This run uses the IHP SG13G2 PDK with a modified .lib file. The gates' delay, capacitance and power values were changed, so the results differ from those of the original IHP SG13G2. The other PDK files (.lef, .gds, wire RC) are unchanged.

**config.mk**
```make
export PLATFORM = ihp-sg13g2
export DESIGN_NAME = period_meas_ctrl
export DESIGN_NICKNAME = d
export VERILOG_FILES = /design/src/rtl/period_meas_ctrl.sv
export SDC_FILE = /design/constraint.sdc
export NUM_CORES = 1
export LEC_CHECK = 0
export CORE_MARGIN = 20
export CORE_UTILIZATION = 40
export DETAILED_ROUTE_END_ITERATION = 12
export DONT_BUFFER_PORTS = 1
export LIB_FILES = /design/modified/sg13g2_stdcell_typ_1p20V_25C.lib
export PLACE_DENSITY = 0.58
export SYNTH_ARGS = -nofsm -noshare
export SYNTH_HDL_FRONTEND = slang
export SYNTH_SLANG_ARGS = --single-unit
```
**constraint.sdc**
```tcl
create_clock -name clk -period 7.26 [get_ports clk]
set_input_delay 0.363 -clock clk [delete_from_list [all_inputs] [get_ports clk]]
set_output_delay 0.363 -clock clk [all_outputs]
set_load 0.01 [all_outputs]
```
**src/rtl/period_meas_ctrl.sv**
```systemverilog
// period_meas_ctrl: arms on a rising edge of an asynchronous wave, measures
// PERIODS consecutive periods in clk cycles, and returns their average over a
// valid/ready handshake. A no-edge timeout and a software abort supervise the run.
`timescale 1ns/1ps
module period_meas_ctrl #(
    parameter int PERIODS      = 4,
    parameter int LOG2_PERIODS = 2,
    parameter int CNT_W        = 32,
    parameter int TIMEOUT_CYC  = 50000000
) (
    input  logic             clk,
    input  logic             reset_n,
    input  logic             start,
    input  logic             abort,
    input  logic             wave,
    output logic             busy,
    output logic [CNT_W-1:0] result,
    output logic             result_valid,
    input  logic             result_ready,
    output logic             timeout
);
    localparam int ACC_W = CNT_W + LOG2_PERIODS;
    // keep k at least one bit wide so PERIODS=1 still elaborates
    localparam int K_W   = (LOG2_PERIODS > 0) ? LOG2_PERIODS : 1;
    localparam logic [CNT_W-1:0] TO_LAST = CNT_W'(TIMEOUT_CYC - 1);
    localparam logic [K_W-1:0]   K_LAST  = K_W'(PERIODS - 1);

    typedef enum logic [1:0] {S_IDLE, S_ARM, S_MEAS, S_DONE} state_t;

    state_t           r_state;
    state_t           w_state_nxt;
    logic             r_s1, r_s2, r_s3;
    logic             w_edge;
    logic [CNT_W-1:0] r_cnt;
    logic [CNT_W-1:0] w_cnt_inc;
    logic [CNT_W-1:0] w_per;
    logic [ACC_W-1:0] r_acc;
    logic [ACC_W-1:0] w_acc_nxt;
    logic [K_W-1:0]   r_k;
    logic [CNT_W-1:0] r_result;
    logic             r_timeout;
    logic             w_acc_en;
    logic             w_close;
    logic             w_tmo_fire;

    // fixed 3-clk edge latency keeps every measured period exact
    assign w_edge     = r_s2 & ~r_s3;
    assign w_cnt_inc  = (r_cnt == '1) ? r_cnt : r_cnt + CNT_W'(1);
    // cnt+1 at the closing edge equals the period; wraps only if cnt saturated
    assign w_per      = r_cnt + CNT_W'(1);
    assign w_acc_nxt  = r_acc + ACC_W'(w_per);
    // abort outranks both edge and timeout in the same cycle
    assign w_acc_en   = (r_state == S_MEAS) & w_edge & ~abort;
    assign w_close    = w_acc_en & (r_k == K_LAST);
    assign w_tmo_fire = ((r_state == S_ARM) | (r_state == S_MEAS)) & ~abort
                        & ~w_edge & (r_cnt == TO_LAST);

    assign result  = r_result;
    assign timeout = r_timeout;

    // two-flop synchronizer plus the delayed copy used for edge detection
    always_ff @(posedge clk or negedge reset_n) begin
        if (!reset_n) begin
            r_s1 <= 1'b0;
            r_s2 <= 1'b0;
            r_s3 <= 1'b0;
        end else begin
            r_s1 <= wave;
            r_s2 <= r_s1;
            r_s3 <= r_s2;
        end
    end

    // state register
    always_ff @(posedge clk or negedge reset_n) begin
        if (!reset_n) r_state <= S_IDLE;
        else          r_state <= w_state_nxt;
    end

    // next-state and handshake outputs
    always_comb begin
        w_state_nxt  = r_state;
        busy         = (r_state != S_IDLE);
        result_valid = (r_state == S_DONE);
        case (r_state)
            S_IDLE: if (start) w_state_nxt = S_ARM;
            S_ARM: begin
                if (abort)           w_state_nxt = S_IDLE;
                else if (w_edge)     w_state_nxt = S_MEAS;
                else if (w_tmo_fire) w_state_nxt = S_DONE;
            end
            S_MEAS: begin
                if (abort)           w_state_nxt = S_IDLE;
                else if (w_close)    w_state_nxt = S_DONE;
                else if (w_tmo_fire) w_state_nxt = S_DONE;
            end
            S_DONE: if (result_ready) w_state_nxt = S_IDLE;
            default: w_state_nxt = S_IDLE;
        endcase
    end

    // counter, accumulator, period index and the held result/timeout
    always_ff @(posedge clk or negedge reset_n) begin
        if (!reset_n) begin
            r_cnt     <= '0;
            r_acc     <= '0;
            r_k       <= '0;
            r_result  <= '0;
            r_timeout <= 1'b0;
        end else if (r_state == S_IDLE) begin
            r_cnt <= '0;
            r_acc <= '0;
            r_k   <= '0;
            if (start) r_timeout <= 1'b0;
        end else begin
            r_cnt <= w_edge ? '0 : w_cnt_inc;
            if (w_acc_en) begin
                r_acc <= w_acc_nxt;
                r_k   <= r_k + K_W'(1);
            end
            if (w_close) begin
                r_result  <= w_acc_nxt[ACC_W-1:LOG2_PERIODS];
                r_timeout <= 1'b0;
            end else if (w_tmo_fire) begin
                r_result  <= '0;
                r_timeout <= 1'b1;
            end
        end
    end
endmodule
```
**ihp-sg13g2_excerpts/config.mk**
```make
# Excerpt of ihp-sg13g2/config.mk
# The design's config.mk overrides what is set with ?=.
export DONT_USE_CELLS += \
sg13g2_lgcp_1 \
sg13g2_sighold \
sg13g2_slgcp_1 \
sg13g2_dfrbp_2
export IO_PLACER_V ?= Metal2
export IO_PLACER_H ?= Metal3
export MIN_ROUTING_LAYER    ?= Metal2
export MAX_ROUTING_LAYER    ?= Metal5
```
**ihp-sg13g2_excerpts/tech.lef**
```lef
# Excerpt of ihp-sg13g2/lef/sg13g2_tech.lef
LAYER Metal2
  TYPE ROUTING ;
  DIRECTION VERTICAL ;
  PITCH 0.48 ;
  WIDTH 0.20 ;
END Metal2
LAYER Metal3
  TYPE ROUTING ;
  DIRECTION HORIZONTAL ;
  PITCH 0.42 ;
  WIDTH 0.20 ;
END Metal3
LAYER Metal4
  TYPE ROUTING ;
  DIRECTION VERTICAL ;
  PITCH 0.48 ;
  WIDTH 0.20 ;
END Metal4
LAYER Metal5
  TYPE ROUTING ;
  DIRECTION HORIZONTAL ;
  PITCH 0.42 ;
  WIDTH 0.20 ;
END Metal5
# Excerpt of ihp-sg13g2/lef/sg13g2_stdcell.lef
SITE CoreSite
  CLASS CORE ;
  SIZE 0.48 BY 3.78 ;
END CoreSite
```
**ihp-sg13g2_excerpts/setRC.tcl**
```tcl
# Excerpt of ihp-sg13g2/setRC.tcl
# Resistance in kohm and capacitance in pF, per um of wire. Final timing uses extracted values instead.
set_layer_rc -layer Metal2 -resistance 2.53519E-03 -capacitance 1.69121E-04
set_layer_rc -layer Metal3 -resistance 1.54329E-03 -capacitance 1.82832E-04
set_layer_rc -layer Metal4 -resistance 6.31424E-04 -capacitance 1.66454E-04
set_layer_rc -layer Metal5 -resistance 6.84051E-04 -capacitance 8.57431E-05
set_wire_rc -signal -resistance 2.07259E-03 -capacitance 1.73072E-04
set_wire_rc -clock -resistance 2.48603E-03 -capacitance 1.44812E-04
```
**ihp-sg13g2_excerpts/modified/cells.lib**
```liberty
/* modified .lib (not the original values) */
/* Excerpt of the modified library that the flow read. It holds, for a selection of cell families,
   the type with the most instances after synthesis of run 1. Some cells of the worst setup path
   after synthesis of run 1 are included. Delay tables are given for some arcs of that path, cut to
   the rows and columns near its slews and loads. Of an arc's conditions, only those that set its
   delay on the path are kept. The other tables are samples, cut to their first index points. Other
   cells, attributes and tables are omitted. */
/* /design/modified/sg13g2_stdcell_typ_1p20V_25C.lib (modified) */
library (sg13g2_stdcell_typ_1p20V_25C) {
  delay_model : table_lookup;
  capacitive_load_unit (1,pf);
  leakage_power_unit : "1pW";
  time_unit : "1ns";
  voltage_unit : "1V";
  nom_voltage : 1.2;
  power_lut_template (POWER_7x7ds1) {
    variable_1 : input_transition_time;
    variable_2 : total_output_net_capacitance;
  }
  lu_table_template (TIMING_DELAY_7x7ds1) {
    variable_1 : input_net_transition;
    variable_2 : total_output_net_capacitance;
  }
  power_lut_template (passive_POWER_7x1ds1) {
    variable_1 : input_transition_time;
  }
  cell (sg13g2_a21oi_1) {
    area : 9.072;
    cell_leakage_power : 203.769;
    pin (Y) {
      direction : "output";
      function : "!((A1*A2)+B1)";
    }
    pin (A1) {
      direction : "input";
      capacitance : 0.00379754;
    }
    pin (A2) {
      direction : "input";
      capacitance : 0.00384236;
    }
    pin (B1) {
      direction : "input";
      capacitance : 0.00362665;
    }
  }
  cell (sg13g2_a22oi_1) {
    area : 10.8486;
    pin (Y) {
      direction : "output";
      function : "!((A1*A2)+(B1*B2))";
      timing () {
        related_pin : "A2";
        timing_sense : negative_unate;
        timing_type : combinational;
        when : "(A1 * B1)";
        cell_fall (TIMING_DELAY_7x7ds1) {
          index_1 ("0.0966, 0.174, 0.3294");
          index_2 ("0.001, 0.0234");
          values ( \
            "0.134357, 0.30897", \
            "0.169477, 0.364818", \
            "0.219661, 0.457175" \
          );
        }
      }
    }
    pin (A1) {
      direction : "input";
      capacitance : 0.00391055;
    }
    pin (A2) {
      direction : "input";
      capacitance : 0.00390057;
    }
    pin (B1) {
      direction : "input";
      capacitance : 0.00382772;
    }
    pin (B2) {
      direction : "input";
      capacitance : 0.00379939;
    }
  }
  cell (sg13g2_and2_1) {
    area : 9.072;
    cell_leakage_power : 211.919;
    pin (X) {
      direction : "output";
      function : "(A*B)";
    }
    pin (A) {
      direction : "input";
      capacitance : 0.00277139;
    }
    pin (B) {
      direction : "input";
      capacitance : 0.00276437;
    }
  }
  cell (sg13g2_and4_1) {
    area : 14.5152;
    pin (X) {
      direction : "output";
      function : "(A*B*C*D)";
      timing () {
        related_pin : "C";
        timing_sense : positive_unate;
        timing_type : combinational;
        cell_rise (TIMING_DELAY_7x7ds1) {
          index_1 ("0.0186, 0.0966, 0.174");
          index_2 ("0.001, 0.0234");
          values ( \
            "0.251002, 0.40495", \
            "0.303372, 0.457855", \
            "0.343288, 0.499894" \
          );
        }
      }
    }
    pin (A) {
      direction : "input";
      capacitance : 0.00258305;
    }
    pin (B) {
      direction : "input";
      capacitance : 0.00272041;
    }
    pin (C) {
      direction : "input";
      capacitance : 0.0027154;
    }
    pin (D) {
      direction : "input";
      capacitance : 0.00272407;
    }
  }
  cell (sg13g2_buf_1) {
    area : 7.2576;
    cell_leakage_power : 185.333;
    pin (X) {
      direction : "output";
      function : "A";
    }
    pin (A) {
      direction : "input";
      capacitance : 0.00233129;
    }
  }
  cell (sg13g2_buf_4) {
    area : 14.5152;
    pin (X) {
      direction : "output";
      function : "A";
      timing () {
        related_pin : "A";
        timing_sense : positive_unate;
        timing_type : combinational;
        cell_rise (TIMING_DELAY_7x7ds1) {
          index_1 ("0.0966, 0.174");
          index_2 ("0.001, 0.0936, 0.156");
          values ( \
            "0.21837, 0.367347, 0.452305", \
            "0.275614, 0.429388, 0.514019" \
          );
        }
      }
    }
    pin (A) {
      direction : "input";
      capacitance : 0.00381321;
    }
  }
  cell (sg13g2_dfrbpq_1) {
    area : 48.9888;
    cell_leakage_power : 668.776;
    pin (Q) {
      direction : "output";
      function : "IQ";
      timing () {
        related_pin : "CLK";
        timing_sense : non_unate;
        timing_type : rising_edge;
        cell_rise (TIMING_DELAY_7x7ds1) {
          index_1 ("0.0186, 0.0966");
          index_2 ("0.001, 0.0234");
          values ( \
            "0.203206, 0.288023", \
            "0.252048, 0.337613" \
          );
        }
      }
    }
    pin (CLK) {
      direction : "input";
      capacitance : 0.00315744;
      internal_power () {
        rise_power (passive_POWER_7x1ds1) {
          index_1 ("0.0186, 0.0966");
          values ( \
            "0.00684902, 0.00660951" \
          );
        }
      }
    }
    pin (D) {
      direction : "input";
      capacitance : 0.00161837;
    }
    pin (RESET_B) {
      direction : "input";
      capacitance : 0.00579879;
    }
    ff (IQ,IQN) {
      clear : "RESET_B'";
      clocked_on : "CLK";
      next_state : "D";
    }
  }
  cell (sg13g2_inv_1) {
    area : 5.4432;
    cell_leakage_power : 107.105;
    pin (Y) {
      direction : "output";
      function : "!(A)";
      timing () {
        related_pin : "A";
        timing_sense : negative_unate;
        timing_type : combinational;
        cell_rise (TIMING_DELAY_7x7ds1) {
          index_1 ("0.0186, 0.0966, 0.174");
          index_2 ("0.001, 0.0234, 0.039");
          values ( \
            "0.0411294, 0.169794, 0.256274", \
            "0.0796668, 0.254758, 0.344684", \
            "0.0989186, 0.32206, 0.422474" \
          );
        }
      }
    }
    pin (A) {
      direction : "input";
      capacitance : 0.00349829;
    }
  }
  cell (sg13g2_mux2_1) {
    area : 18.144;
    cell_leakage_power : 376.899;
    pin (X) {
      direction : "output";
      function : "(!S*A0)+(S*A1)";
      timing () {
        related_pin : "S";
        timing_sense : positive_unate;
        timing_type : combinational;
        when : "(!A0 * A1)";
        cell_fall (TIMING_DELAY_7x7ds1) {
          index_1 ("0.0966, 0.174, 0.3294");
          index_2 ("0.001, 0.0234, 0.039");
          values ( \
            "0.160915, 0.237591, 0.279878", \
            "0.186398, 0.264634, 0.307161", \
            "0.225528, 0.307687, 0.350458" \
          );
        }
      }
      timing () {
        related_pin : "S";
        timing_sense : negative_unate;
        timing_type : combinational;
        when : "(A0 * !A1)";
        cell_fall (TIMING_DELAY_7x7ds1) {
          index_1 ("0.0966, 0.174, 0.3294, 0.6408");
          index_2 ("0.001, 0.0234, 0.039");
          values ( \
            "0.199511, 0.276077, 0.318125", \
            "0.224189, 0.300617, 0.342839", \
            "0.259587, 0.336125, 0.378231", \
            "0.311364, 0.38793, 0.430145" \
          );
        }
      }
    }
    pin (A0) {
      direction : "input";
      capacitance : 0.00314202;
    }
    pin (A1) {
      direction : "input";
      capacitance : 0.00325961;
    }
    pin (S) {
      direction : "input";
      capacitance : 0.00570685;
    }
  }
  cell (sg13g2_nand2_1) {
    area : 7.2576;
    cell_leakage_power : 105.619;
    pin (Y) {
      direction : "output";
      function : "!(A*B)";
      timing () {
        related_pin : "A";
        timing_sense : negative_unate;
        timing_type : combinational;
        cell_rise (TIMING_DELAY_7x7ds1) {
          index_1 ("0.0186, 0.0966, 0.174");
          index_2 ("0.001, 0.0234, 0.039");
          values ( \
            "0.0265801, 0.101627, 0.152212", \
            "0.0511356, 0.15153, 0.20392", \
            "0.0633898, 0.19107, 0.249718" \
          );
        }
      }
    }
    pin (A) {
      direction : "input";
      capacitance : 0.00354969;
    }
    pin (B) {
      direction : "input";
      capacitance : 0.00366309;
    }
  }
  cell (sg13g2_nor2_1) {
    area : 7.2576;
    cell_leakage_power : 192.383;
    pin (Y) {
      direction : "output";
      function : "!(A+B)";
    }
    pin (A) {
      direction : "input";
      capacitance : 0.00428736;
    }
    pin (B) {
      direction : "input";
      capacitance : 0.00411587;
    }
  }
  cell (sg13g2_nor3_2) {
    area : 16.3296;
    pin (Y) {
      direction : "output";
      function : "!(A+B+C)";
      timing () {
        related_pin : "A";
        timing_sense : negative_unate;
        timing_type : combinational;
        cell_rise (TIMING_DELAY_7x7ds1) {
          index_1 ("0.0186, 0.0966, 0.174");
          index_2 ("0.001, 0.0468");
          values ( \
            "0.123582, 0.485888", \
            "0.167956, 0.534312", \
            "0.194302, 0.572786" \
          );
        }
      }
    }
    pin (A) {
      direction : "input";
      capacitance : 0.00812116;
    }
    pin (B) {
      direction : "input";
      capacitance : 0.00811004;
    }
    pin (C) {
      direction : "input";
      capacitance : 0.00785631;
    }
  }
  cell (sg13g2_o21ai_1) {
    area : 9.072;
    cell_leakage_power : 244.415;
    pin (Y) {
      direction : "output";
      function : "!((A1+A2)*B1)";
      timing () {
        related_pin : "A1";
        timing_sense : negative_unate;
        timing_type : combinational;
        cell_rise (TIMING_DELAY_7x7ds1) {
          index_1 ("0.0186, 0.0966, 0.174");
          index_2 ("0.001, 0.0234");
          values ( \
            "0.115636, 0.386875", \
            "0.164953, 0.442935", \
            "0.197019, 0.490913" \
          );
        }
      }
      internal_power () {
        related_pin : "B1";
        rise_power (POWER_7x7ds1) {
          index_1 ("0.0186, 0.0966");
          index_2 ("0.001, 0.0234");
          values ( \
            "0.0012083, 0.00157471", \
            "0.00109887, 0.00140631" \
          );
        }
      }
    }
    pin (A1) {
      direction : "input";
      capacitance : 0.00431558;
    }
    pin (A2) {
      direction : "input";
      capacitance : 0.00427597;
    }
    pin (B1) {
      direction : "input";
      capacitance : 0.00410833;
    }
  }
  cell (sg13g2_or2_1) {
    area : 9.072;
    cell_leakage_power : 158.555;
    pin (X) {
      direction : "output";
      function : "(A+B)";
      timing () {
        related_pin : "B";
        timing_sense : positive_unate;
        timing_type : combinational;
        cell_fall (TIMING_DELAY_7x7ds1) {
          index_1 ("0.0186, 0.0966, 0.174");
          index_2 ("0.001, 0.0234");
          values ( \
            "0.153109, 0.268415", \
            "0.209999, 0.326845", \
            "0.250348, 0.369891" \
          );
        }
      }
    }
    pin (A) {
      direction : "input";
      capacitance : 0.00237;
    }
    pin (B) {
      direction : "input";
      capacitance : 0.00220524;
    }
  }
  cell (sg13g2_xnor2_1) {
    area : 14.5152;
    cell_leakage_power : 494.708;
    pin (Y) {
      direction : "output";
      function : "!(A^B)";
      timing () {
        related_pin : "B";
        timing_sense : non_unate;
        timing_type : combinational;
        cell_rise (TIMING_DELAY_7x7ds1) {
          index_1 ("0.174, 0.3294, 0.6408");
          index_2 ("0.001, 0.0234, 0.039");
          values ( \
            "0.136985, 0.368231, 0.502415", \
            "0.172296, 0.456432, 0.603003", \
            "0.220255, 0.591626, 0.770725" \
          );
        }
      }
      internal_power () {
        related_pin : "B";
        rise_power (POWER_7x7ds1) {
          index_1 ("0.0186, 0.0966");
          index_2 ("0.001, 0.0234");
          values ( \
            "0.00811375, 0.00808003", \
            "0.00776982, 0.00793062" \
          );
        }
      }
    }
    pin (A) {
      direction : "input";
      capacitance : 0.00787051;
    }
    pin (B) {
      direction : "input";
      capacitance : 0.00712363;
    }
  }
}
```
Results with the modified .lib:
Use of the excerpt's cells after synthesis of run 1
- cells by type (cell ; number ; area of all instances (sq um)):
    o21ai_1 ; 127 ; 1152.1
    dfrbpq_1 ; 106 ; 5192.8
    a21oi_1 ; 85 ; 771.1
    nand2_1 ; 76 ; 551.6
    nor2_1 ; 74 ; 537.1
    xnor2_1 ; 72 ; 1045.1
    buf_1 ; 67 ; 486.3
    inv_1 ; 41 ; 223.2
    and2_1 ; 29 ; 263.1
    buf_4 ; 24 ; 348.4
    or2_1 ; 18 ; 163.3
    a22oi_1 ; 11 ; 119.3
    and4_1 ; 9 ; 130.6
    mux2_1 ; 7 ; 127.0
    nor3_2 ; 2 ; 32.7
    types not in the excerpt (24) ; 309 ; 3568.9
    all cells ; 1057 ; 14712.6

Slew, load and delay along the worst setup path after synthesis of run 1
No wires, ideal clock.
- path type: reg-to-reg
- clock arrival at the launching flip-flop: 0.0000 ns
- arcs (cell ; timing arc ; transitions ; input slew (ns) ; fanout ; load (pF) ; cell delay (ns) ; output arrival (ns)):
    dfrbpq_1 ; CLK -> Q ; rise -> rise ; 0.0000 ; 1 ; 0.0179 ; 0.2552 ; 0.2552
    buf_16 ; A -> X ; rise -> rise ; 0.1064 ; 8 ; 0.0335 ; 0.2004 ; 0.4556
    and4_1 ; C -> X ; rise -> rise ; 0.0512 ; 1 ; 0.0090 ; 0.3277 ; 0.7833
    buf_8 ; A -> X ; rise -> rise ; 0.1145 ; 7 ; 0.0352 ; 0.2193 ; 1.0026
    buf_8 ; A -> X ; rise -> rise ; 0.0679 ; 10 ; 0.0362 ; 0.1818 ; 1.1844
    and3_1 ; B -> X ; rise -> rise ; 0.0649 ; 3 ; 0.0137 ; 0.2964 ; 1.4807
    a221oi_1 ; C1 -> Y ; rise -> fall ; 0.1357 ; 1 ; 0.0035 ; 0.1135 ; 1.5943
    a21o_1 ; A2 -> X ; fall -> fall ; 0.1443 ; 3 ; 0.0102 ; 0.2945 ; 1.8887
    or2_1 ; B -> X ; fall -> fall ; 0.0855 ; 1 ; 0.0087 ; 0.2419 ; 2.1306
    buf_8 ; A -> X ; fall -> fall ; 0.0828 ; 3 ; 0.0153 ; 0.1916 ; 2.3222
    a221oi_1 ; B2 -> Y ; fall -> rise ; 0.0458 ; 3 ; 0.0120 ; 0.3681 ; 2.6902
    o21ai_1 ; A2 -> Y ; rise -> fall ; 0.3710 ; 3 ; 0.0116 ; 0.2916 ; 2.9819
    (+6 left out) ; n/a ; n/a ; n/a ; n/a ; n/a ; n/a ; n/a
    o21ai_1 ; A1 -> Y ; fall -> rise ; 0.1126 ; 1 ; 0.0039 ; 0.2080 ; 4.6849
    a21oi_1 ; A2 -> Y ; rise -> fall ; 0.1773 ; 1 ; 0.0040 ; 0.1845 ; 4.8694
    o21ai_1 ; A2 -> Y ; fall -> rise ; 0.1100 ; 1 ; 0.0040 ; 0.1965 ; 5.0659
    buf_4 ; A -> X ; rise -> rise ; 0.1551 ; 6 ; 0.0274 ; 0.3051 ; 5.3710
    a21oi_1 ; A2 -> Y ; rise -> fall ; 0.0963 ; 1 ; 0.0040 ; 0.1477 ; 5.5188
    o21ai_1 ; A2 -> Y ; fall -> rise ; 0.0904 ; 1 ; 0.0040 ; 0.1855 ; 5.7042
    a22oi_1 ; A2 -> Y ; rise -> fall ; 0.1552 ; 2 ; 0.0134 ; 0.2665 ; 5.9708
    mux2_1 ; S -> X ; fall -> fall ; 0.2719 ; 1 ; 0.0082 ; 0.2370 ; 6.2078
    nor3_2 ; A -> Y ; fall -> rise ; 0.0612 ; 1 ; 0.0072 ; 0.1968 ; 6.4046
    xnor2_1 ; B -> Y ; rise -> rise ; 0.1745 ; 2 ; 0.0131 ; 0.2617 ; 6.6664
    mux2_1 ; S -> X ; rise -> fall ; 0.2285 ; 1 ; 0.0032 ; 0.2442 ; 6.9106
    a21o_1 ; B1 -> X ; fall -> fall ; 0.0430 ; 1 ; 0.0016 ; 0.1746 ; 7.0852
- arrival time: 7.0852 ns
- data required time: 7.0940 ns
- path slack: 0.0088 ns

Results with the modified .lib:
==> results of run 1 <==
==> worst max-delay path: cells and delay by family (launching register included) <==
family          cells  cell delay [ns]
xor+xnor            1             0.28
buf+inv             3             0.69
flops               1             0.31
simple gates        9             1.94
mux                 1             0.27
compound gates     13             4.01
==> state kept, by name, summed over array words and instances (netlist names) <==
| register | flops |
|---|---|
| r_acc | 34 |
| r_cnt | 32 |
| result | 32 |
| r_k | 2 |
| r_state | 2 |
| r_s1 | 1 |
| r_s2 | 1 |
| r_s3 | 1 |
| timeout | 1 |
==> final timing paths <==
check	from	endpoint	slack, ns	depth (start not counted)
hold / removal	start	timeout$_DFFE_PN0P_	0.05	3
min in group asynchronous	reset_n	r_cnt[29]$_DFFE_PN0P_	0.97	2
setup / recovery	r_cnt[2]$_DFFE_PN0P_	r_acc[30]$_DFFE_PN0P_	-0.37	27
setup reg to reg	r_cnt[2]$_DFFE_PN0P_	r_acc[30]$_DFFE_PN0P_	-0.37	27
max in group asynchronous	reset_n	r_cnt[1]$_DFFE_PN0P_	5.13	4
hold reg to reg	r_s1$_DFF_PN0_	r_s2$_DFF_PN0_	0.26	0
==> placed cells by master, fill, tap and decap left out, drive strengths merged, types with 5 or more instances in the layout <==
cell type      n
nand2         77
nand4         19
o21ai        127
buf          211
mux2           7
dlygate4sd3    6
inv           47
a21o          25
a22oi         11
nand3         70
dfrbpq       106
xnor2         72
nor3          32
a21oi         88
xor2          27
nor4          12
a221oi        21
and3           9
nor2b         20
nor2          77
and2          29
or3            5
and4           9
or2           18
nand2b        31
==> power by group <==
group,internal (mW),switching [mW]
Combinational,0.0423,0.115
Sequential,0.497,0.0149
Clock,0.319,0.188
==> cell type report <==
| class | instances | area (um2) |
|---|---|---|
| Inverter | 41 | 223 |
| Clock inverter | 6 | 32.7 |
| Timing Repair Buffer | 200 | 1590 |
| Sequential cell | 106 | 5200 |
| Fill cell | 2273 | 20400 |
| Clock buffer | 17 | 749 |
| Multi-Input combinational cell | 790 | 8040 |
==> kinds of logic after synthesis <==
| family | count (synthesis) | share of synthesized area |
|---|---|---|
| buf+inv | 161 | 0.104 |
| xor+xnor | 99 | 0.0977 |
| compound gates | 272 | 0.184 |
| flops | 106 | 0.353 |
| simple gates | 412 | 0.252 |
| mux | 7 | 0.00863 |
==> metal layers <==
metal	up-vias	wire length (um)
Metal5	-	0
Metal3	89	13700
Metal1	3881	-
Metal2	3324	14800
Metal4	0	730
==> repair_timing <==
| action | in CTS | in global routing |
|---|---|---|
| hold endpoints to repair | 40 | 0 |
| setup endpoints to repair | 9 | 14 |
| pin swaps | 26 | 22 |
| gates resized for setup | 9 | 5 |
| hold buffers | 6 | 0 |
| setup buffers | 8 | 13 |
| gates cloned | 0 | 0 |
==> metrics by stage <==
stage | cells | power, mW | utilization
global route | 1160 | 1.23 | 0.437
detailed placement | 1096 | 0.668 | 0.404
finish | 1160 | 1.18 | 0.437
CTS | 1131 | 1.19 | 0.431
global placement | 1096 | 0.667 | 0.404
floorplan | 1057 | 0.636 | -
==> impl_metrics.csv, run 1 <==
group,metric,value,unit
run_status,status,"finished with violations",
run_status,violations,"fanout limit, setup timing",
critical_path,worstSetupPathType,"reg2reg",
yosys,ys_seq_area_frac,0.353,
global_routing,grt_pass1_vias,7171,
flow_run,maxCapViolCount,0,
clock_network,clock_latency,0.67,ns
global_routing,grt_pass1_wl,45.6,mm
drt,dr.first_iter.drc_count,303,
yosys,syn_area,14700,um2
yosys,synth.ff_latch_count,106,
timing,fin_skew,0.0230,ns
drt,routed_via_density,6.29,
place,pre_cts_ws,-0.367,ns
drt,drt-wirelength-per-cell,25.2,um
critical_path,crit_path_top_delay_cell,"o21ai_1",
global_routing,grt_util_metal3,0.119,
floorplanning,std_cell_rows,50,
critical_path,path_common_cell,"o21ai_1",
finish,drive_gt1_frac,0.0526,
clock_network,path_clk_slew,0.07,ns
timing,rsz0062_at_grt,"true",
yosys,synth_top_area_cell,"dfrbpq_1",
global_routing,globalRoutemetal2Util,0.169,
yosys,ys_warn_count,1,
place,gp_congestion,0.476,
timing,whs,0.0497,ns
place,portBuffers,0,
critical_path,start_kind,"flop",
pwr,p_leak,2690,nW
drt,route.detailed.drc,0,
critical_path,required,7.78,ns
global_routing,antenna_found_initial,0,
yosys,synthCells,1057,
global_routing,grt_usage,0.0708,
global_routing,top_usage_layer,"Metal2",
drt,ant_nets,0,
critical_path,worst_ep_arrival_time,8.15,ns
critical_path,slowest_delay,0.48,ns
global_routing,grt-ovfl-total,0,
clock_network,cts_max_level,4,
finish,stdcell_area,15800,um2
timing,hold_viol,0,
timing,final_max_slew_viol_count,0,
yosys,ys.flop_type,"dfrbpq_1",
place,hpwlAfterDp,21.6,mm
clock_network,cts.sinks,106,
timing,tightest_slew,0.804,ns
timing,min_period,7.63,ns
floorplanning,core_region_area,36200,um2
yosys,avgSynthCellArea,13.9,um2
timing,post-route-period-util,1.05,
yosys,ys_types,39,
pwr,p_per_area,74.4,nW/um2
clock_network,cts_buffers,17,
finish,diodes,0,
critical_path,cp-end-kind,"flop",
floorplanning,pin_count,41,
yosys,synth_nets,1063,
timing,fin_setup_tns,-1.29,ns
clock_network,max-clock-path-buffers,2,
global_routing,grt_max_degree,40,
timing,fin_ws,-0.372,ns
yosys,synth_top_area_share,0.353,
yosys,yosys.cell_count.top_type,"o21ai_1",
clock_network,tritoncts,"done",
place,dpl_cell_area,14600,um2
pwr,vdd_drop_max,2.31,mV
timing,drv_fanout,1,
yosys,netlist_top_cells_count,"o21ai_1, dfrbpq_1, a21oi_1",
finish,finalNetCount,1162,
drt,vias,7294,
clock_network,ctsRootBufferMaster,"buf_8",
floorplanning,die_w,232,um
floorplanning,tap_cells,0,
global_routing,use_metal4,0.000566,
finish,area_growth_syn_to_layout,7.63,%
drt,drt_wl_total,29.2,mm
hold_path,holdCritPathClass,"in2reg",
yosys,synthTopCellsByArea,"dfrbpq_1, o21ai_1, xnor2_1",
timing,fmaxAchievable,131,MHz
floorplanning,start_util,0.406,
timing,relSlewSlack,0.679,
timing,setup-violations-final,8,
floorplanning,dieArea,53700,um2
floorplanning,die-height,232,um
critical_path,path_max_fanout,7,
drt,firstDrtPassIters,4,
Note: power is estimated with default switching activity, not from simulation.
==> run 2, diff against run 1 <==
--- a/config.mk
+++ b/config.mk
@@ -10,7 +10,7 @@
 export DETAILED_ROUTE_END_ITERATION = 12
 export DONT_BUFFER_PORTS = 1
 export LIB_FILES = /design/modified/sg13g2_stdcell_typ_1p20V_25C.lib
-export PLACE_DENSITY = 0.58
+export PLACE_DENSITY = 0.56
 export SYNTH_ARGS = -nofsm -noshare
 export SYNTH_HDL_FRONTEND = slang
 export SYNTH_SLANG_ARGS = --single-unit
==> constraint.sdc (replaced) <==
create_clock -name clk -period 7.7 [get_ports clk]
set_input_delay 0.385 -clock clk [delete_from_list [all_inputs] [get_ports clk]]
set_output_delay 0.385 -clock clk [all_outputs]
set_load 0.01 [all_outputs]
Results with the modified .lib:
==> run 2 against run 1 <==
The flow still finishes with violations (fanout limit, setup timing). Clock power is 4.7% lower. Cell count is 2.8% lower. Fmax is 1.1% lower. Utilization is 0.68 points lower. Count of clock-buffer cells in the layout stayed put. Combinational power hardly changed. Sequential cell count stayed put. Sequential power is 6.1% lower. Wire length is 2.4% higher. Critical endpoint is now result[28]$_DFFE_PN0P_. Largest cell class unchanged.
==> impl_metrics.csv, run 2 (same netlist as run 1, synthesis figures left out) <==
group,metric,value,unit
run_status,status,"finished with violations",
run_status,violations,"fanout limit, setup timing",
drt,ant_nets,0,
floorplanning,die_w,232,um
critical_path,required,8.19,ns
critical_path,path_max_fanout,7,
timing,relSlewSlack,0.576,
drt,drt_wl_total,29.9,mm
timing,setup-violations-final,2,
finish,fill_cells,2231,
global_routing,grt_max_degree,61,
global_routing,grt-ovfl-total,0,
critical_path,worstSetupPathType,"reg2reg",
drt,firstDrtPassIters,4,
drt,wl_metal3,13.6,mm
floorplanning,pin_count,41,
global_routing,grt_usage,0.0711,
clock_network,max-clock-path-buffers,2,
finish,final_common_cell,"buf_1",
timing,rsz0062_at_grt,"true",
timing,final_max_slew_viol_count,0,
finish,finalNetCount,1130,
place,gp_congestion,0.479,
finish,final_cell_mix,"buf_1, o21ai_1, dfrbpq_1, a21oi_1, nand2_1",
critical_path,cp-end-kind,"flop",
critical_path,start_kind,"flop",
timing,fin_skew,0.0130,ns
pwr,p_sw_frac,0.274,
pwr,vdd_drop_max,1.32,mV
drt,routed_via_density,6.50,
critical_path,reg2regPathDepth,25,
finish,diodes,0,
timing,tightest_slew,1.06,ns
timing,hold_viol,0,
critical_path,worst_ep_arrival_time,8.20,ns
pwr,p_leak,2740,nW
pwr,seq_power_share,0.429,
floorplanning,core_region_area,36200,um2
drt,drt-wirelength-per-cell,26.5,um
clock_network,ctsRootBufferMaster,"buf_8",
hold_path,hold_depth,2,
pwr,p_total,1.12,mW
floorplanning,die-height,232,um
place,hpwlAfterDp,21.4,mm
timing,post-route-period-util,1.00,
clock_network,path_clk_slew,0.08,ns
pwr,p_per_area,72.0,nW/um2
drt,dr.first_iter.drc_count,380,
finish,area_growth_syn_to_layout,5.96,%
pwr,p_int,812,uW
clock_network,cts_buffers,17,
floorplanning,tap_cells,0,
timing,fin_ws,-0.0149,ns
timing,whs,0.0550,ns
floorplanning,start_util,0.406,
finish,post-route-util,0.431,
finish,drive_gt1_frac,0.0550,
finish,stdcell_area,15600,um2
pwr,p_clk_frac,0.433,
place,portBuffers,0,
timing,drv_fanout,1,
timing,min_period,7.71,ns
hold_path,holdCritPathClass,"in2reg",
clock_network,cts.sinks,106,
clock_network,clock_latency,0.67,ns
timing,fmaxAchievable,130,MHz
drt,vias,7332,
flow_run,maxCapViolCount,0,
global_routing,antenna_found_initial,0,
floorplanning,std_cell_rows,50,
drt,route.detailed.drc,0,
pwr,combPwrFrac,0.138,
drt,metal2Wirelength,15.6,mm
finish,largest-register,"r_acc",
place,pre_cts_ws,-0.0962,ns
floorplanning,dieArea,53700,um2
pwr,p_sw,307,uW
place,dpl_cell_area,14400,um2
finish,largest_register_ffs,34,
clock_network,tritoncts,"done",
global_routing,grt_pass1_vias,7190,
drt,dr_wl_metal4,723,um
clock_network,cts_max_level,4,
global_routing,grt_pass1_wl,45.6,mm
==> run 2: changes by cell type in the layout (fill, tap and decap cells not counted), moves of 2 or more <==
cell | previous run | this run
and4_1 | 9 | 7
buf_1 | 180 | 147
nor3_1 | 26 | 29
nor3_2 | 6 | 3
and4_2 | 0 | 2
buf_4 | 0 | 3
==> run 2: worst paths after layout <==
| path | slack (ns) | endpoint | from |
|---|---|---|---|
| min in group asynchronous | 1.10 | result[17]$_DFFE_PN0P_ | reset_n |
| max reg2reg | -0.01 | result[28]$_DFFE_PN0P_ | r_cnt[2]$_DFFE_PN0P_ |
| max in group asynchronous | 5.13 | r_cnt[17]$_DFFE_PN0P_ | reset_n |
| max | -0.01 | result[28]$_DFFE_PN0P_ | r_cnt[2]$_DFFE_PN0P_ |
| min reg2reg | 0.27 | r_s2$_DFF_PN0_ | r_s1$_DFF_PN0_ |
| min | 0.05 | r_state[0]$_DFFE_PN0P_ | start |
==> run 2: layer usage <==
layer / up-vias / GRT usage / part of all wire
Metal1: 3824 / - / -
Metal2: 3374 / 0.173 / 0.52
Metal3: 134 / 0.118 / 0.45
Metal4: 0 / 0 / 0.024
Metal5: - / 0 / 0
==> run 2: critical path, stage by stage, from the launching register on <==
cell and delay [ns]:
dfrbpq_1 0.29, and4_2 0.52, buf_1 0.27, xnor2_1 0.12
a221oi_1 0.39, nor4_2 0.27, or2_1 0.30, a221oi_1 0.38
o21ai_1 0.35, o21ai_1 0.46, a21oi_2 0.30, a21o_1 0.29
a21o_2 0.26, a22oi_1 0.23, nor3_2 0.19, o21ai_1 0.21
a21oi_1 0.20, o21ai_1 0.49, a21oi_1 0.28, o21ai_1 0.25
a22oi_1 0.33, mux2_1 0.26, nor3_2 0.17, xnor2_1 0.29
xor2_1 0.28, o21ai_1 0.13
==> run 2: cell type report <==
| type | count | area, um2 | share of cell area |
|---|---|---|---|
| Inverter | 41 | 223 | 0.0143 |
| Multi-Input combinational cell | 790 | 8030 | 0.515 |
| Timing Repair Buffer | 168 | 1350 | 0.0868 |
| Sequential cell | 106 | 5200 | 0.334 |
| Clock buffer | 17 | 749 | 0.0481 |
| Clock inverter | 6 | 32.7 | 0.00209 |
==> run 2: what timing repair did <==
item | in CTS | in global routing
hold buffers | 5 | 0
cloned | 0 | 0
gates resized for setup | 6 | 16
pin swaps | 10 | 36
setup endpoints to repair | 2 | 10
hold endpoints to repair | 62 | 0
setup buffers | 4 | 14
==> run 2: metrics by stage <==
| stage | setup TNS, ns | instances |
|---|---|---|
| finish | -0.0295 | 1128 |
| global route | -2.96 | 1128 |
| CTS | 0 | 1100 |
| detailed placement | -0.189 | 1068 |
| global placement | 0 | 1067 |
| floorplan | 0 | 1057 |
==> run 2: power groups by stage <==
stage	combinational (mW)	sequential, mW	clock [mW]
2_1_floorplan	0.117	0.483	0
3_3_place_gp	0.140	0.490	0
3_5_place_dp	0.141	0.491	0
4_1_cts	0.153	0.483	0.495
5_1_grt	0.173	0.482	0.517
6_report	0.155	0.481	0.486
==> run 3, diff against run 2 <==
--- a/config.mk
+++ b/config.mk
@@ -5,12 +5,15 @@
 export SDC_FILE = /design/constraint.sdc
 export NUM_CORES = 1
 export LEC_CHECK = 0
+export CAP_MARGIN = 0
 export CORE_MARGIN = 20
 export CORE_UTILIZATION = 40
 export DETAILED_ROUTE_END_ITERATION = 12
 export DONT_BUFFER_PORTS = 1
 export LIB_FILES = /design/modified/sg13g2_stdcell_typ_1p20V_25C.lib
 export PLACE_DENSITY = 0.56
+export RECOVER_POWER = 50
+export REMOVE_ABC_BUFFERS = 1
 export SYNTH_ARGS = -nofsm -noshare
 export SYNTH_HDL_FRONTEND = slang
 export SYNTH_SLANG_ARGS = --single-unit
Results with the modified .lib:
==> run 3 against run 2 <==
The flow finishes with violations (fanout limit). Critical path depth up 1. Power down 0.91%. Via count decreased by 2.2%. Sequential power about the same. Clock power shrank 0.8%. Cell count decreased by 0.89%. Count of clock-buffer cells in the layout is the same. Largest cell class unchanged.
==> impl_metrics.csv, run 3 (same netlist as run 1, synthesis figures left out) <==
group,metric,value,unit
timing,relSlewSlack,0.716,
global_routing,grt_usage,0.0711,
pwr,p_sw_frac,0.271,
clock_network,tritoncts,"done",
pwr,p_sw,301,uW
finish,final_cell_mix,"buf_1, o21ai_1, dfrbpq_1, a21oi_1, nand2_1",
run_status,violations,"fanout limit",
critical_path,required,8.18,ns
critical_path,path_max_fanout,8,
global_routing,grt_max_degree,97,
drt,metal2Wirelength,15.1,mm
pwr,combPwrFrac,0.133,
critical_path,cp-end-kind,"flop",
timing,final_max_slew_viol_count,0,
clock_network,cts.sinks,106,
critical_path,critPathTopFamily,"compound AO/OA/AOI/OAI gates",
floorplanning,die_w,232,um
finish,area_growth_syn_to_layout,5.40,%
drt,route.detailed.drc,0,
floorplanning,die-height,232,um
timing,rsz0062_at_grt,"true",
clock_network,ctsRootBufferMaster,"buf_8",
drt,routed_via_density,6.41,
pwr,p_leak,2740,nW
floorplanning,std_cell_rows,50,
hold_path,holdCritPathClass,"in2reg",
drt,firstDrtPassIters,4,
finish,post-route-util,0.428,
critical_path,path_common_cell,"o21ai_1",
flow_run,maxCapViolCount,0,
finish,largest-register,"r_acc",
floorplanning,dieArea,53700,um2
global_routing,grt_pass1_wl,45.8,mm
drt,drt-wirelength-per-cell,26.5,um
timing,min_period,7.58,ns
floorplanning,tap_cells,0,
critical_path,slowest_delay,0.59,ns
drt,dr_wl_metal4,643,um
place,hpwlAfterDp,21.4,mm
run_status,status,"finished with violations",
clock_network,clock_latency,0.66,ns
clock_network,cts_max_level,4,
timing,post-route-period-util,0.984,
critical_path,worstSetupPathType,"reg2reg",
finish,drive_gt1_frac,0.0501,
finish,final_common_cell,"buf_1",
drt,vias,7171,
drt,ant_nets,0,
global_routing,grt-ovfl-total,0,
floorplanning,pin_count,41,
timing,tightest_slew,0.712,ns
timing,setup-violations-final,0,
clock_network,cts_buffers,17,
pwr,p_int,808,uW
finish,finalNetCount,1120,
pwr,vdd_drop_max,2.45,mV
critical_path,worst-path-buf-inv,3,
global_routing,grt_pass1_vias,7253,
timing,fin_skew,0.00662,ns
timing,whs,0.0699,ns
critical_path,start_kind,"flop",
pwr,p_per_area,71.7,nW/um2
timing,hold_viol,0,
place,dpl_cell_area,14300,um2
floorplanning,core_region_area,36200,um2
finish,diodes,0,
place,portBuffers,0,
floorplanning,start_util,0.406,
timing,drv_fanout,1,
pwr,p_clk_frac,0.434,
finish,stdcell_area,15500,um2
clock_network,path_clk_slew,0.08,ns
timing,fmaxAchievable,132,MHz
pwr,p_total,1.11,mW
clock_network,max-clock-path-buffers,2,
drt,wl_metal3,13.9,mm
pwr,seq_power_share,0.434,
finish,largest_register_ffs,34,
drt,drt_wl_total,29.7,mm
drt,dr.first_iter.drc_count,417,
place,gp_congestion,0.500,
critical_path,crit_path_top_delay_cell,"and4_2",
global_routing,antenna_found_initial,0,
critical_path,worst_ep_arrival_time,8.06,ns
run 3: area by class of cell:
cell class                      count  area, um2
Inverter                           41        223
Sequential cell                   106       5200
Multi-Input combinational cell    790       8010
Clock inverter                      6       32.7
Timing Repair Buffer              158       1290
Fill cell                        2287      20700
Clock buffer                       17        749
run 3: path summary, 6_finish.rpt:
path                       slack (ns)                     end                 start  depth (start not counted)
max                              0.12  result[28]$_DFFE_PN0P_  r_cnt[7]$_DFFE_PN0P_                         26
min in group asynchronous        0.94   r_cnt[13]$_DFFE_PN0P_               reset_n                          1
min reg2reg                      0.27          r_s2$_DFF_PN0_        r_s1$_DFF_PN0_                          0
min                              0.07  r_state[1]$_DFFE_PN0P_          result_ready                          3
max in group asynchronous        5.14   r_acc[23]$_DFFE_PN0P_               reset_n                          4
max reg2reg                      0.12  result[28]$_DFFE_PN0P_  r_cnt[7]$_DFFE_PN0P_                         26
run 3: worst min-delay path: cells and delay by family:
| family | cells | cell delay [ns] |
|---|---|---|
| compound gates | 2 | 0.23 |
| simple gates | 1 | 0.06 |
run 3: per-layer routing:
layer   track usage  vias to the layer above  part of all wire
Metal1            -                     3808                 -
Metal2        0.172                     3269              0.51
Metal3        0.118                       92              0.47
Metal4     0.000647                        2             0.022
Metal5            0                        -           0.00024
run 3: timing repair:
item,CTS,global route
pin swaps,22,30
hold endpoints to repair,98,0
endpoints found under the setup margin,2,12
setup buffers,6,7
hold buffers,4,0
resized for setup,10,7
run 3: power groups by stage:
stage	Combinational [mW]	Sequential, mW	Clock [mW]
floorplan	0.0833	0.496	0
global placement	0.136	0.492	0
detailed placement	0.136	0.492	0
CTS	0.146	0.488	0.496
global route	0.167	0.483	0.518
finish	0.148	0.482	0.482
run 3: per-stage QoR:
step	cells	setup TNS [ns]	setup WS, ns
CTS	1094	0	0.0176
global route	1118	-1.83	-0.533
global placement	1061	0	0.0390
detailed placement	1061	-0.123	-0.0779
floorplan	937	-0.785	-0.427
finish	1118	0	0.120
